--- src/rtl/if_fetch_ctrl.sv ---
// rtl/if_fetch_ctrl.sv - IF-stage fetch controller: owns the PC, single-outstanding imem requests, IF/ID delivery
module if_fetch_ctrl #(
    parameter int              XLEN     = 32,
    parameter logic [XLEN-1:0] RESET_PC = 32'h0000_0000,
    parameter logic [XLEN-1:0] NOP_INST = 32'h0000_0013
) (
    input  logic            clk,
    input  logic            rst_n,
    output logic            imem_req,
    output logic [XLEN-1:0] imem_addr,
    input  logic            imem_gnt,
    input  logic            imem_rvalid,
    input  logic [XLEN-1:0] imem_rdata,
    input  logic            stall_i,
    input  logic            redirect_i,
    input  logic [XLEN-1:0] redirect_pc_i,
    output logic            if_valid_o,
    output logic [XLEN-1:0] if_pc_o,
    output logic [XLEN-1:0] if_inst_o
);

    typedef enum logic [2:0] {
        S_BOOT,
        S_REQ,
        S_WAIT,
        S_HOLD,
        S_DROP
    } state_t;

    state_t          r_state;
    state_t          w_next_state;
    logic [XLEN-1:0] r_pc;
    logic [XLEN-1:0] r_hold_inst;
    logic [XLEN-1:0] r_hold_pc;
    logic            r_valid;
    logic [XLEN-1:0] r_out_pc;
    logic [XLEN-1:0] r_out_inst;

    logic            w_slot_free;
    logic            w_load_mem;
    logic            w_capture;
    logic            w_load_hold;
    logic [XLEN-1:0] w_redirect_pc;

    assign w_slot_free   = !r_valid || !stall_i;
    assign w_load_mem    = (r_state == S_WAIT) && imem_rvalid && !redirect_i && w_slot_free;
    assign w_capture     = (r_state == S_WAIT) && imem_rvalid && !redirect_i && !w_slot_free;
    assign w_load_hold   = (r_state == S_HOLD) && !stall_i && !redirect_i;
    assign w_redirect_pc = {redirect_pc_i[XLEN-1:2], 2'b00};

    always_ff @(posedge clk or negedge rst_n) begin
        if (!rst_n) begin
            r_state <= S_BOOT;
        end else begin
            r_state <= w_next_state;
        end
    end

    always_comb begin
        w_next_state = r_state;
        case (r_state)
            S_BOOT: w_next_state = S_REQ;
            S_REQ: begin
                // A grant alongside a redirect still issued the old address, so its data must be drained
                if (imem_gnt) begin
                    w_next_state = redirect_i ? S_DROP : S_WAIT;
                end
            end
            S_WAIT: begin
                if (redirect_i) begin
                    w_next_state = imem_rvalid ? S_REQ : S_DROP;
                end else if (imem_rvalid) begin
                    w_next_state = w_slot_free ? S_REQ : S_HOLD;
                end
            end
            S_HOLD: begin
                if (redirect_i || !stall_i) begin
                    w_next_state = S_REQ;
                end
            end
            S_DROP: begin
                if (imem_rvalid) begin
                    w_next_state = S_REQ;
                end
            end
            default: w_next_state = S_BOOT;
        endcase
    end

    always_comb begin
        imem_req  = (r_state == S_REQ);
        imem_addr = r_pc;
    end

    always_ff @(posedge clk or negedge rst_n) begin
        if (!rst_n) begin
            r_pc        <= RESET_PC;
            r_hold_inst <= NOP_INST;
            r_hold_pc   <= '0;
        end else begin
            if (redirect_i) begin
                r_pc <= w_redirect_pc;
            end else if (w_load_mem || w_capture) begin
                r_pc <= r_pc + XLEN'(4);
            end
            if (w_capture) begin
                r_hold_inst <= imem_rdata;
                r_hold_pc   <= r_pc;
            end else if (redirect_i) begin
                r_hold_inst <= NOP_INST;
                r_hold_pc   <= '0;
            end
        end
    end

    always_ff @(posedge clk or negedge rst_n) begin
        if (!rst_n) begin
            r_valid    <= 1'b0;
            r_out_pc   <= '0;
            r_out_inst <= NOP_INST;
        end else if (redirect_i) begin
            r_valid    <= 1'b0;
            r_out_inst <= NOP_INST;
        end else if (w_load_mem) begin
            r_valid    <= 1'b1;
            r_out_pc   <= r_pc;
            r_out_inst <= imem_rdata;
        end else if (w_load_hold) begin
            r_valid    <= 1'b1;
            r_out_pc   <= r_hold_pc;
            r_out_inst <= r_hold_inst;
        end else if (r_valid && !stall_i) begin
            r_valid    <= 1'b0;
            r_out_inst <= NOP_INST;
        end
    end

    assign if_valid_o = r_valid;
    assign if_pc_o    = r_out_pc;
    assign if_inst_o  = r_out_inst;

endmodule

--- config.mk ---
export PLATFORM = ihp-sg13g2
export DESIGN_NAME = if_fetch_ctrl
export DESIGN_NICKNAME = d
export VERILOG_FILES = /design/src/rtl/if_fetch_ctrl.sv
export SDC_FILE = /design/constraint.sdc
export NUM_CORES = 1
export LEC_CHECK = 0
export ABC_CLOCK_PERIOD_IN_PS = 2140
export BUFFER_PORTS_ARGS = -buffer_cell sg13g2_buf_2
export CAP_MARGIN = 15
export CORE_ASPECT_RATIO = 0.7
export CORE_MARGIN = 20
export CORE_UTILIZATION = 50
export CTS_CLUSTER_SIZE = 4
export DETAILED_ROUTE_END_ITERATION = 16
export PLACE_DENSITY_LB_ADDON = 0.15
export SLEW_MARGIN = 20
export SYNTH_ARGS = -nofsm -noshare
export SYNTH_HDL_FRONTEND = slang
export SYNTH_SLANG_ARGS = --single-unit
--- constraint.sdc ---
create_clock -name clk -period 2.14 [get_ports clk]
set_input_delay 0.321 -clock clk [delete_from_list [all_inputs] [get_ports clk]]
set_output_delay 0.321 -clock clk [all_outputs]
set_load 0.02 [all_outputs]
== After elaboration in Yosys (flattened, before gate mapping) ==
Index checks and enable logic that the tools add are counted.

* Register bits: 164
* Input port bits: 70
* Output and inout bits: 98
* Word-level logic and storage cells: 63

* $add $sub $neg: 1
* Eq/ne operators: 8
* Multiplexer cells: 25
* Bitwise gates (word level): 1
* Reduce and logical (&&, ||, !) cells: 21

{| class="wikitable"
|+ Operators by type and width
! cell !! number
|-
| two-way mux 32 bit || 12
|-
| adder 32 x 3 -> 32 bit (second input constant) || 1
|-
| two-way mux 3 bit || 7
|-
| one-hot mux 3 bit (5 select lines) || 1
|-
| logical AND 1 bit || 7
|-
| == test 3 x 2 -> 1 bit (second input constant) || 2
|-
| nonzero test 2 bit || 3
|-
| logical NOT 1 bit || 4
|-
| two-way mux 1 bit || 4
|-
| != test 2 x 1 -> 1 bit (second input constant) || 2
|-
| AND reduction 4 bit || 1
|-
| nonzero test 4 bit || 1
|-
| == test 3 x 1 -> 1 bit (second input constant) || 1
|-
| == test 3 bit (second input constant) || 1
|-
| logical NOT 3 bit || 1
|-
| logical OR 1 bit || 3
|-
| != test 3 bit (second input constant) || 1
|-
| two-way mux 2 bit || 1
|-
| != test 2 bit (second input constant) || 1
|-
| AND reduction 2 bit || 1
|-
| NOT 1 bit || 1
|}

== Longest topological paths before layout ==
Gate-level depths: netlist (run 1).

* Word-level depth: 7
* Gate-level depth with buffers: 11
* Gate-level depth less buffers: 5

== Least setup slack after synthesis (run 1) ==
Ideal clock, no wire load.

* Path type: reg-to-reg
* From: reg r_pc[8] (netlist: imem_addr[8])
* To: reg r_pc[27] (netlist: imem_addr[27])
* Library setup time: 0.128 ns
* Data arrival time: 1.255 ns
* Required time: 2.012 ns
* Path slack: 0.757 ns
* Stages on the path, launching flop included: 8
* Buffers on the path: 2
* Period minus slack after synthesis: 1.383 ns
* Path through: dfrbpq_1 -> buf_16 -> nand4_1 -> nor4_2 -> buf_8 -> nand4_1 -> xor2_1 -> o21ai_1

* Word-level cells in the longest chain between the ends: 3

{| class="wikitable"
|+ RTL lines
! what !! RTL line !! source
|-
| start: declaration || 32 || <nowiki>logic [XLEN-1:0] r_pc;</nowiki>
|-
| start signal: assignment || 102 || <nowiki>r_pc <= w_redirect_pc;</nowiki>
|-
| start signal: assignment || 104 || <nowiki>r_pc <= r_pc + XLEN'(4);</nowiki>
|-
| adder 32 x 3 -> 32 bit || 104 ||
|-
| two-way mux 32 bit || 103 || <nowiki>end else if (w_load_mem || w_capture) begin</nowiki>
|-
| two-way mux 32 bit || 101 || <nowiki>if (redirect_i) begin</nowiki>
|}

Every way passes these cells. The select of a mux whose other input is x is not followed.
A chain may end at the register's enable or synchronous reset.

== Worst setup path in the final report (run 1) ==
* From: reg r_state[1]
* To: reg r_out_inst[28] (netlist: if_inst_o[28])

* Word-level cells in the longest chain between the ends: 6
* Elaborated cells on any way between the ends: 11
* Those cells by class: 2 x eq/ne; 3 x mux; 6 x reduce/logical

{| class="wikitable"
|+ RTL lines
! what !! RTL line !! source
|-
| start: declaration || 30 || <nowiki>state_t r_state;</nowiki>
|-
| start signal: assignment || 55 || <nowiki>r_state <= w_next_state;</nowiki>
|-
| == test 3 x 2 -> 1 bit (on tied branches) || 48, 46 ||
|-
| logical AND 1 bit (on tied branches) (2 in a row) || 48, 46 ||
|-
| two-way mux 32 bit / logical AND 1 bit (equally long branches) || 128, 46 ||
|-
| two-way mux 32 bit || 124 || <nowiki>end else if (w_load_mem) begin</nowiki>
|-
| two-way mux 32 bit || 121 || <nowiki>end else if (redirect_i) begin</nowiki>
|-
| end signal: assignment || 127 || <nowiki>r_out_inst <= imem_rdata;</nowiki>
|-
| end signal: assignment || 131 || <nowiki>r_out_inst <= r_hold_inst;</nowiki>
|-
| end: declaration || 37 || <nowiki>logic [XLEN-1:0] r_out_inst;</nowiki>
|}

Several ways; a longest one is shown, not always the timed one.

==> results.cfg, run 1 <==
[detailed_routing]
wl_metal2_microns = 14900
detail_route.wirelength_microns = 29200
vias = 6225
wl_metal3_microns = 13600
wl_per_cell_microns = 28.5
dr.pass1.iters = 5
routed_via_density = 6.07
drc = 0
ant_nets = 0
drtIter0Drc = 310
dr_wl_metal4_microns = 676

[yosys]
synth.top_cell.area_share = 0.579
post-synth-top-area-cell = dfrbpq_1
netlist_top_cells_count = o21ai_1 (159), dfrbpq_1 (158), nand2_1 (153)
synthCells = 782
synth.avg_cell_area_sq_um = 17.1
synth_cell_types = 29
syn-cell-area_sq_um = 13400
synth_warnings = 1
yosys.cell_count.top_type = o21ai_1
synth_area_leaders = dfrbpq_1 (58%), o21ai_1 (11%), nand2_1 (8.3%), a22oi_1 (5.2%), inv_1 (2.9%)
synthFlopType = dfrbpq_1
yosysSeqAreaShare = 0.579
synth-seq-cells = 158

[timing]
rsz0062_at_grt = false
fmax_ghz = 0.533
setup_tns_ps = 0
tightest_slew_ps = 437
clock-skew-final_ps = 6.70
hold_viol = 0
drv_fanout = 1
finalSetupViolCount = 0
period_minus_slack_ps = 1880
fin_crit_sh = 0.877
drv_slew = 0
max_slew_margin = 0.826

[clock_network]
root_buffer = buf_8
cts-buffers-inserted = 49
cts_resized = 0
clkTransAtPathRegs_ps = 30
clkLatencyLatePin_ps = 360
cts_setup_buffers = 0
clkSinkCount = 158
cts_max_path_buffers = 3
cts_hold_buffers = 0
cts_tree = built
h-tree-depth = 5

[floorplan]
die_y_microns = 177
rows = 35
core_area_sq_um = 25800
die_x_microns = 235
taps = 0
die-area_sq_um = 41600
pin_count = 168
start_util = 0.519

[final_layout]
final_nets = 1095
insertedDiodeCount = 0
area_growth_pct = 22.2
fin_area_sq_um = 16300
drive_gt1_frac = 0.217

[worst_setup_path]
rr_worst_depth = 8
path_max_fanout = 8
regToRegSetupSlack_ps = 260
critical_path_required_ps = 2370
cp-end-kind = flip-flop
crit_type = flip-flop to flip-flop
critPathLaunchType = flip-flop
crit_arrival_ps = 2100
worstReg2RegStart = r_state[1]
r2r-end = if_inst_o[28]

[hold_path]
worstHoldPathCells = 2
min_path_type = input port to flip-flop
holdPathEnd = r_hold_inst[1]
hp-start = imem_rdata[1]

[global_routing]
grt_overflow = 0
antenna_found_initial = 0
metal2_usage = 0.219
grt_pass1_vias = 6493
use_metal4 = 0.000424
grt_pass1_wl_microns = 44800
metal3_usage = 0.155
grt_max_degree = 17
busiest_layer = Metal2
grt_usage = 0.0919

[run]
max_cap_violations = 0

[run_status]
failed_checks = fanout limit
status = finished, violations left

[placement]
dpl_cell_area_sq_um = 14800
globalplace.congestion = 0.537
io_buffer_count = 161
hpwl_microns = 22700

[power_and_ir_drop]
peakVddDrop_mv = 9.85
power_density_nw_per_um2 = 537
leakage_nw = 696
[where the power goes]
group | switching, W | internal, W
registers | 0.000170 | 0.00445
clock network | 0.000995 | 0.00222
logic | 0.000577 | 0.000367
[sequential cells by signal, summed over array words and instances, names as in the netlist]
name	cells
if_inst_o	32
r_hold_inst	32
if_pc_o	30
imem_addr	30
r_hold_pc	30
r_state	3
if_valid_o	1
[per-layer routing]
layer   up-vias  share of wire
Metal1     3237              -
Metal2     2858           0.51
Metal3      127           0.47
Metal4        3          0.023
Metal5        -        0.00024
[how the worst max path moves through the flow]
stage / slack [ps] / startpoint / cells past startpoint / to
2_1_floorplan: 760 / imem_addr[8] / 7 / imem_addr[27]
3_3_place_gp: 290 / imem_rvalid / 9 / r_hold_inst[12]
3_5_place_dp: 210 / imem_rvalid / 9 / if_inst_o[28]
4_1_cts: 290 / r_state[1] / 8 / if_inst_o[28]
5_1_grt: 130 / r_state[1] / 8 / if_inst_o[26]
6_report: 260 / r_state[1] / 8 / if_inst_o[28]
[kinds of logic after synthesis]
kind of cell,synth area share
buf+inv,0.0875
xor+xnor,0.0315
other cells,0.000543
compound gates,0.163
mux,0.00136
flops,0.579
simple gates,0.137
[cell type report]
class,count,area (sq um)
fillers,1297,9450
clock buffers,49,1500
flip-flops and latches,158,7740
repair buffers,262,2210
clock inverters,2,10.9
inverters,71,386
multi-input cells,479,4450
tie cells,4,29.0
[cells in the final DEF, fill, tap and decap left out]
master,n
nor4_2,3
nand2b_1,4
inv_1,73
nor2b_1,1
or2_1,3
and3_1,6
a21oi_1,3
o21ai_1,159
buf_1,92
or3_1,1
buf_2,170
nand4_1,19
nand3_1,15
xnor2_1,5
a21o_1,1
buf_8,33
xor2_1,24
tielo,4
nor3_1,3
mux2_1,1
nor2_1,8
nand2_1,153
buf_16,16
nor4_1,2
and4_1,2
a22oi_1,64
dfrbpq_1,158
and2_1,2
[per-stage QoR]
step / total power, W / utilization / worst slack (ps) / hold WS, ps / instances
finish: 0.00877 / 0.633 / 263 / 119 / 1025
global route: 0.00903 / 0.633 / 129 / 95.9 / 1025
CTS: 0.00881 / 0.633 / 289 / 96.2 / 1025
detailed placement: 0.00560 / 0.575 / 207 / 285 / 974
global placement: 0.00558 / 0.575 / 286 / 282 / 974
floorplan: 0.00515 / - / 757 / 267 / 785
[worst max-delay path, stage by stage, from the launching register on]
cell      delay (ps)
dfrbpq_1         250
nand2b_1         230
nor2_1           200
and3_1           280
buf_1            200
buf_1            200
buf_1            190
a22oi_1          130
o21ai_1           60
No activity file was read; power rests on OpenSTA's default activity.
==> inputs of run 2 (changes only) <==
ABC_CLOCK_PERIOD_IN_PS = 2200   (was 2140)
CTS_CLUSTER_SIZE = unset   (was 4)
clock period = 2.2 ns   (was 2.14 ns; I/O delays follow)
==> run 2 against run 1 <==
  * The flow still finishes with violations (fanout limit)
  * First-iteration DRC count is 25% lower
  * Worst hold slack improved by 10 ps
  * Die area is the same
  * Core utilization decreased by 0.056 points
  * Critical path depth is the same
  * Final area hardly changed
  * Combinational power fell by 2.5%
  * Clock power fell by 3%
  * Critical path type unchanged
  * Critical endpoint is now r_hold_pc[22]
==> results.cfg, run 2 (same netlist as run 1, synthesis figures left out) <==
[run_status]
status = finished, violations left
failed_checks = fanout limit

[timing]
tightest_slew_ps = 412
fin_crit_sh = 0.818
clock-skew-final_ps = 6.12
rsz0062_at_grt = false
drv_fanout = 1
fmax_ghz = 0.556
hold_viol = 0
max_slew_margin = 0.836
setup_tns_ps = 0
period_minus_slack_ps = 1800
drv_slew = 0
finalSetupViolCount = 0

[global_routing]
grt_usage = 0.0924
grt_pass1_vias = 6541
grt_max_degree = 17
grt_pass1_wl_microns = 44900
grt_overflow = 0
antenna_found_initial = 0

[detailed_routing]
drc = 0
dr.pass1.iters = 4
wl_per_cell_microns = 28.4
routed_via_density = 6.01
vias = 6155
drtIter0Drc = 232
ant_nets = 0
detail_route.wirelength_microns = 29100

[clock_network]
root_buffer = buf_8
cts-buffers-inserted = 49
cts_hold_buffers = 0
clkLatencyLatePin_ps = 360
cts_setup_buffers = 0
clkTransAtPathRegs_ps = 30
cts_max_path_buffers = 3
cts_resized = 0
h-tree-depth = 5
cts_tree = built
clkSinkCount = 158

[placement]
globalplace.congestion = 0.538
dpl_cell_area_sq_um = 14800
hpwl_microns = 22500
io_buffer_count = 161

[power_and_ir_drop]
peakVddDrop_mv = 14.1
leakage_nw = 696
power_density_nw_per_um2 = 521
fin_total_pwr_w = 0.00851

[final_layout]
fin_area_sq_um = 16300
final_common_cell = buf_2
final_nets = 1094
area_growth_pct = 22.1
final_util = 0.633
drive_gt1_frac = 0.213
layout_common_cells = buf_2 (166), o21ai_1 (159), dfrbpq_1 (158)
insertedDiodeCount = 0

[floorplan]
die_y_microns = 177
taps = 0
pin_count = 168
die_x_microns = 235
die-area_sq_um = 41600
core_area_sq_um = 25800
start_util = 0.519
rows = 35

[hold_path]
min_path_type = input port to flip-flop

[worst_setup_path]
cp-end-kind = flip-flop
critical_path_required_ps = 2430
crit_arrival_ps = 2030
crit_type = flip-flop to flip-flop
path_max_fanout = 8
critPathLaunchType = flip-flop

[run]
max_cap_violations = 0
==> run 2: cell type report <==
| cell class | instances | area (sq um) |
|---|---|---|
| fill | 1313 | 9460 |
| sequential | 158 | 7740 |
| multi-input combinational | 479 | 4450 |
| timing repair buffer | 261 | 2200 |
| clock buffer | 49 | 1500 |
| inverter | 71 | 386 |
| tie | 4 | 29.0 |
| clock inverter | 2 | 10.9 |
==> run 2: metal layers <==
metal   track usage  vias up  wire length, microns
Metal1            -     3244                     -
Metal2        0.216     2817                 14900
Metal3        0.159       94                 13800
Metal4     0.000212        0                   390
Metal5            0        -                     0
==> run 2: power by group <==
group	switching (W)	internal, W
Sequential	0.000158	0.00433
Clock	0.000949	0.00216
Combinational	0.000562	0.000357
==> run 2: path summary, 6_finish.rpt <==
kind | from | end | slack [ps] | depth (start not counted)
worst max register to register | r_state[1] | r_hold_pc[22] | 400 | 8
worst min-delay path | imem_rdata[0] | r_hold_inst[0] | 130 | 2
worst max-delay path | r_state[1] | r_hold_pc[22] | 400 | 8
max in group asynchronous | rst_n | imem_addr[20] | 1200 | 4
worst min register to register | r_hold_inst[0] | r_hold_inst[0] | 300 | 2
min in group asynchronous | rst_n | imem_addr[29] | 270 | 1
==> run 2: worst max-delay path: stages, from the launching register on <==
cell and delay [ps]:
dfrbpq_1 240, nand2b_1 230, or2_1 230, nor3_1 170
buf_1 240, buf_1 220, buf_1 210, nand2_1 90
o21ai_1 40
==> run 2: stage by stage <==
stage	hold WS, ps	cells	worst slack [ps]
2_1_floorplan	267	785	817
3_3_place_gp	281	973	361
3_5_place_dp	291	973	288
4_1_cts	107	1024	403
5_1_grt	105	1024	208
6_report	129	1024	400
==> inputs of run 3 (changes only) <==
ABC_CLOCK_PERIOD_IN_PS = 1470   (was 2200)
clock period = 1.47 ns   (was 2.2 ns; I/O delays follow)
==> run 3 against run 2 <==
  * The run still ends with fanout limit unresolved
  * Global-route usage up 0.13 points
  * Sequential share of layout area is 1.4 points lower
  * Worst hold slack got worse by 110 ps
  * Clock skew up 1.9 ps
  * Setup slack worse by 330 ps
  * Non-clock buffer count up 40
  * Combinational power is 61% higher
  * Wire length grew 1.6%
  * Core utilization increased by 1.9 points
  * Via count is 2.4% higher
  * Register-to-register slack worse by 330 ps
  * Cell count rose by 3.9%
  * Critical path type unchanged
  * Critical endpoint is now imem_addr[21]
  * Largest power group unchanged
  * Highest routed layer unchanged
==> results.cfg, run 3 (same netlist as run 1, synthesis figures left out) <==
[run_status]
status = finished, violations left
failed_checks = fanout limit

[clock_network]
root_buffer = buf_8
cts-buffers-inserted = 49
h-tree-depth = 5
clkTransAtPathRegs_ps = 30
cts_max_path_buffers = 3
clkSinkCount = 158
clkLatencyLatePin_ps = 370
cts_tree = built

[timing]
clock-skew-final_ps = 7.98
finalSetupViolCount = 0
fmax_ghz = 0.716
rsz0062_at_grt = true
max_slew_margin = 0.902
setup_tns_ps = 0
hold_viol = 0
fin_ws_ps = 73.6
period_minus_slack_ps = 1400
drv_slew = 0
fin_crit_sh = 0.950
tightest_slew_ps = 247
drv_fanout = 1

[power_and_ir_drop]
peakVddDrop_mv = 36.5
p_int_w = 0.0103
fin_total_pwr_w = 0.0128
switching_share = 0.197
leakage_nw = 679
clockPowerShare = 0.363
combPwrFrac = 0.115
power_density_nw_per_um2 = 762
power_frac_seq = 0.522
p_switching_w = 0.00252

[placement]
globalplace.congestion = 0.535
hpwl_microns = 23100
post-place-ws_ps = -28.4
io_buffer_count = 161

[floorplan]
pin_count = 168
die_y_microns = 177
rows = 35
start_util = 0.519
die_x_microns = 235
taps = 0
die-area_sq_um = 41600
core_area_sq_um = 25800

[final_layout]
layout_common_cells = buf_2 (183), o21ai_1 (159), dfrbpq_1 (158)
final_nets = 1134
area_growth_pct = 25.8
insertedDiodeCount = 0
drive_gt1_frac = 0.235
final_common_cell = buf_2

[detailed_routing]
detail_route.wirelength_microns = 29600
routed_via_density = 5.92
vias = 6302
wl_metal2_microns = 15300
dr_wl_metal4_microns = 597
wl_per_cell_microns = 27.8
ant_nets = 0
dr.pass1.iters = 4
drtIter0Drc = 260
drc = 0
wl_metal3_microns = 13700

[worst_setup_path]
crit_arrival_ps = 1620
regToRegSetupSlack_ps = 70
worstSetupStartpoint = imem_addr[6]
cp-endpoint = imem_addr[21]
rr_worst_depth = 6
path_max_fanout = 8
crit_type = flip-flop to flip-flop
r2r-end = imem_addr[21]
cp-end-kind = flip-flop
worstReg2RegStart = imem_addr[6]
critical_path_required_ps = 1690
critPathLaunchType = flip-flop

[global_routing]
grt_usage = 0.0937
grt_max_degree = 17
grt_pass1_wl_microns = 45700
antenna_found_initial = 0
grt_overflow = 0
grt_pass1_vias = 6690

[run]
max_cap_violations = 0

[hold_path]
min_path_type = input port to flip-flop
run 3: cell count changes in the layout (fill, tap and decap cells not counted), sizes merged:
cell         before  now
buf             310  347
dlygate4sd3       0    3
run 3: worst min-delay path by stage:
stage / startpoint / to / slack [ps] / cells past startpoint
finish: imem_rdata[0] / r_hold_inst[0] / 20 / 2
global route: imem_rdata[19] / r_hold_inst[19] / 0.6 / 3
CTS: imem_rdata[13] / r_hold_inst[13] / 1 / 3
detailed placement: r_hold_inst[0] / r_hold_inst[0] / 280 / 2
global placement: r_hold_inst[0] / r_hold_inst[0] / 280 / 2
floorplan: r_hold_inst[0] / r_hold_inst[0] / 270 / 2
run 3: final cells by class:
| type | instances | area (sq um) |
|---|---|---|
| clock buffer | 49 | 1500 |
| clock inverter | 2 | 10.9 |
| fill | 1266 | 8960 |
| inverter | 71 | 386 |
| multi-input combinational | 479 | 4470 |
| sequential | 158 | 7740 |
| tie | 4 | 29.0 |
| timing repair buffer | 301 | 2680 |
run 3: power groups by stage:
| stage | Clock [W] | Sequential [W] | Combinational [W] |
|---|---|---|---|
| after floorplan | 0 | 0.00694 | 0.000552 |
| after global placement | 0 | 0.00672 | 0.00145 |
| after detailed placement | 0 | 0.00673 | 0.00147 |
| after CTS | 0.00470 | 0.00669 | 0.00149 |
| after global routing | 0.00489 | 0.00672 | 0.00161 |
| final | 0.00465 | 0.00668 | 0.00148 |
run 3: stage by stage:
step / utilization / cells / hold WS [ps] / instance area [sq um]
finish: 0.652 / 1064 / 21.8 / 16800
global route: 0.652 / 1064 / 0.601 / 16800
CTS: 0.649 / 1062 / 1.27 / 16700
detailed placement: 0.587 / 1005 / 285 / 15100
global placement: 0.587 / 1005 / 282 / 15100
floorplan: - / 785 / 267 / 13400
run 3: critical path, stage by stage (launching register included):
cell,delay [ps]
dfrbpq_1,250
nand2_1,260
nor4_2,200
buf_4,160
nand3_1,120
xor2_1,140
o21ai_1,120
run 3: timing repair:
action,in CTS,in global routing
endpoints found under the setup margin,17,72
cloned,0,0
setup buffers,3,2
resized for setup,1,15
hold endpoints to repair,3,0
hold buffers,3,0
pin swaps,0,1
run 3: routing by layer:
metal | global-route usage | share of wire | vias to the layer above
Metal3 | 0.159 | 0.46 | 124
Metal1 | - | - | 3318
Metal4 | 0.000742 | 0.020 | 0
Metal5 | 0 | 0 | -
Metal2 | 0.222 | 0.52 | 2860
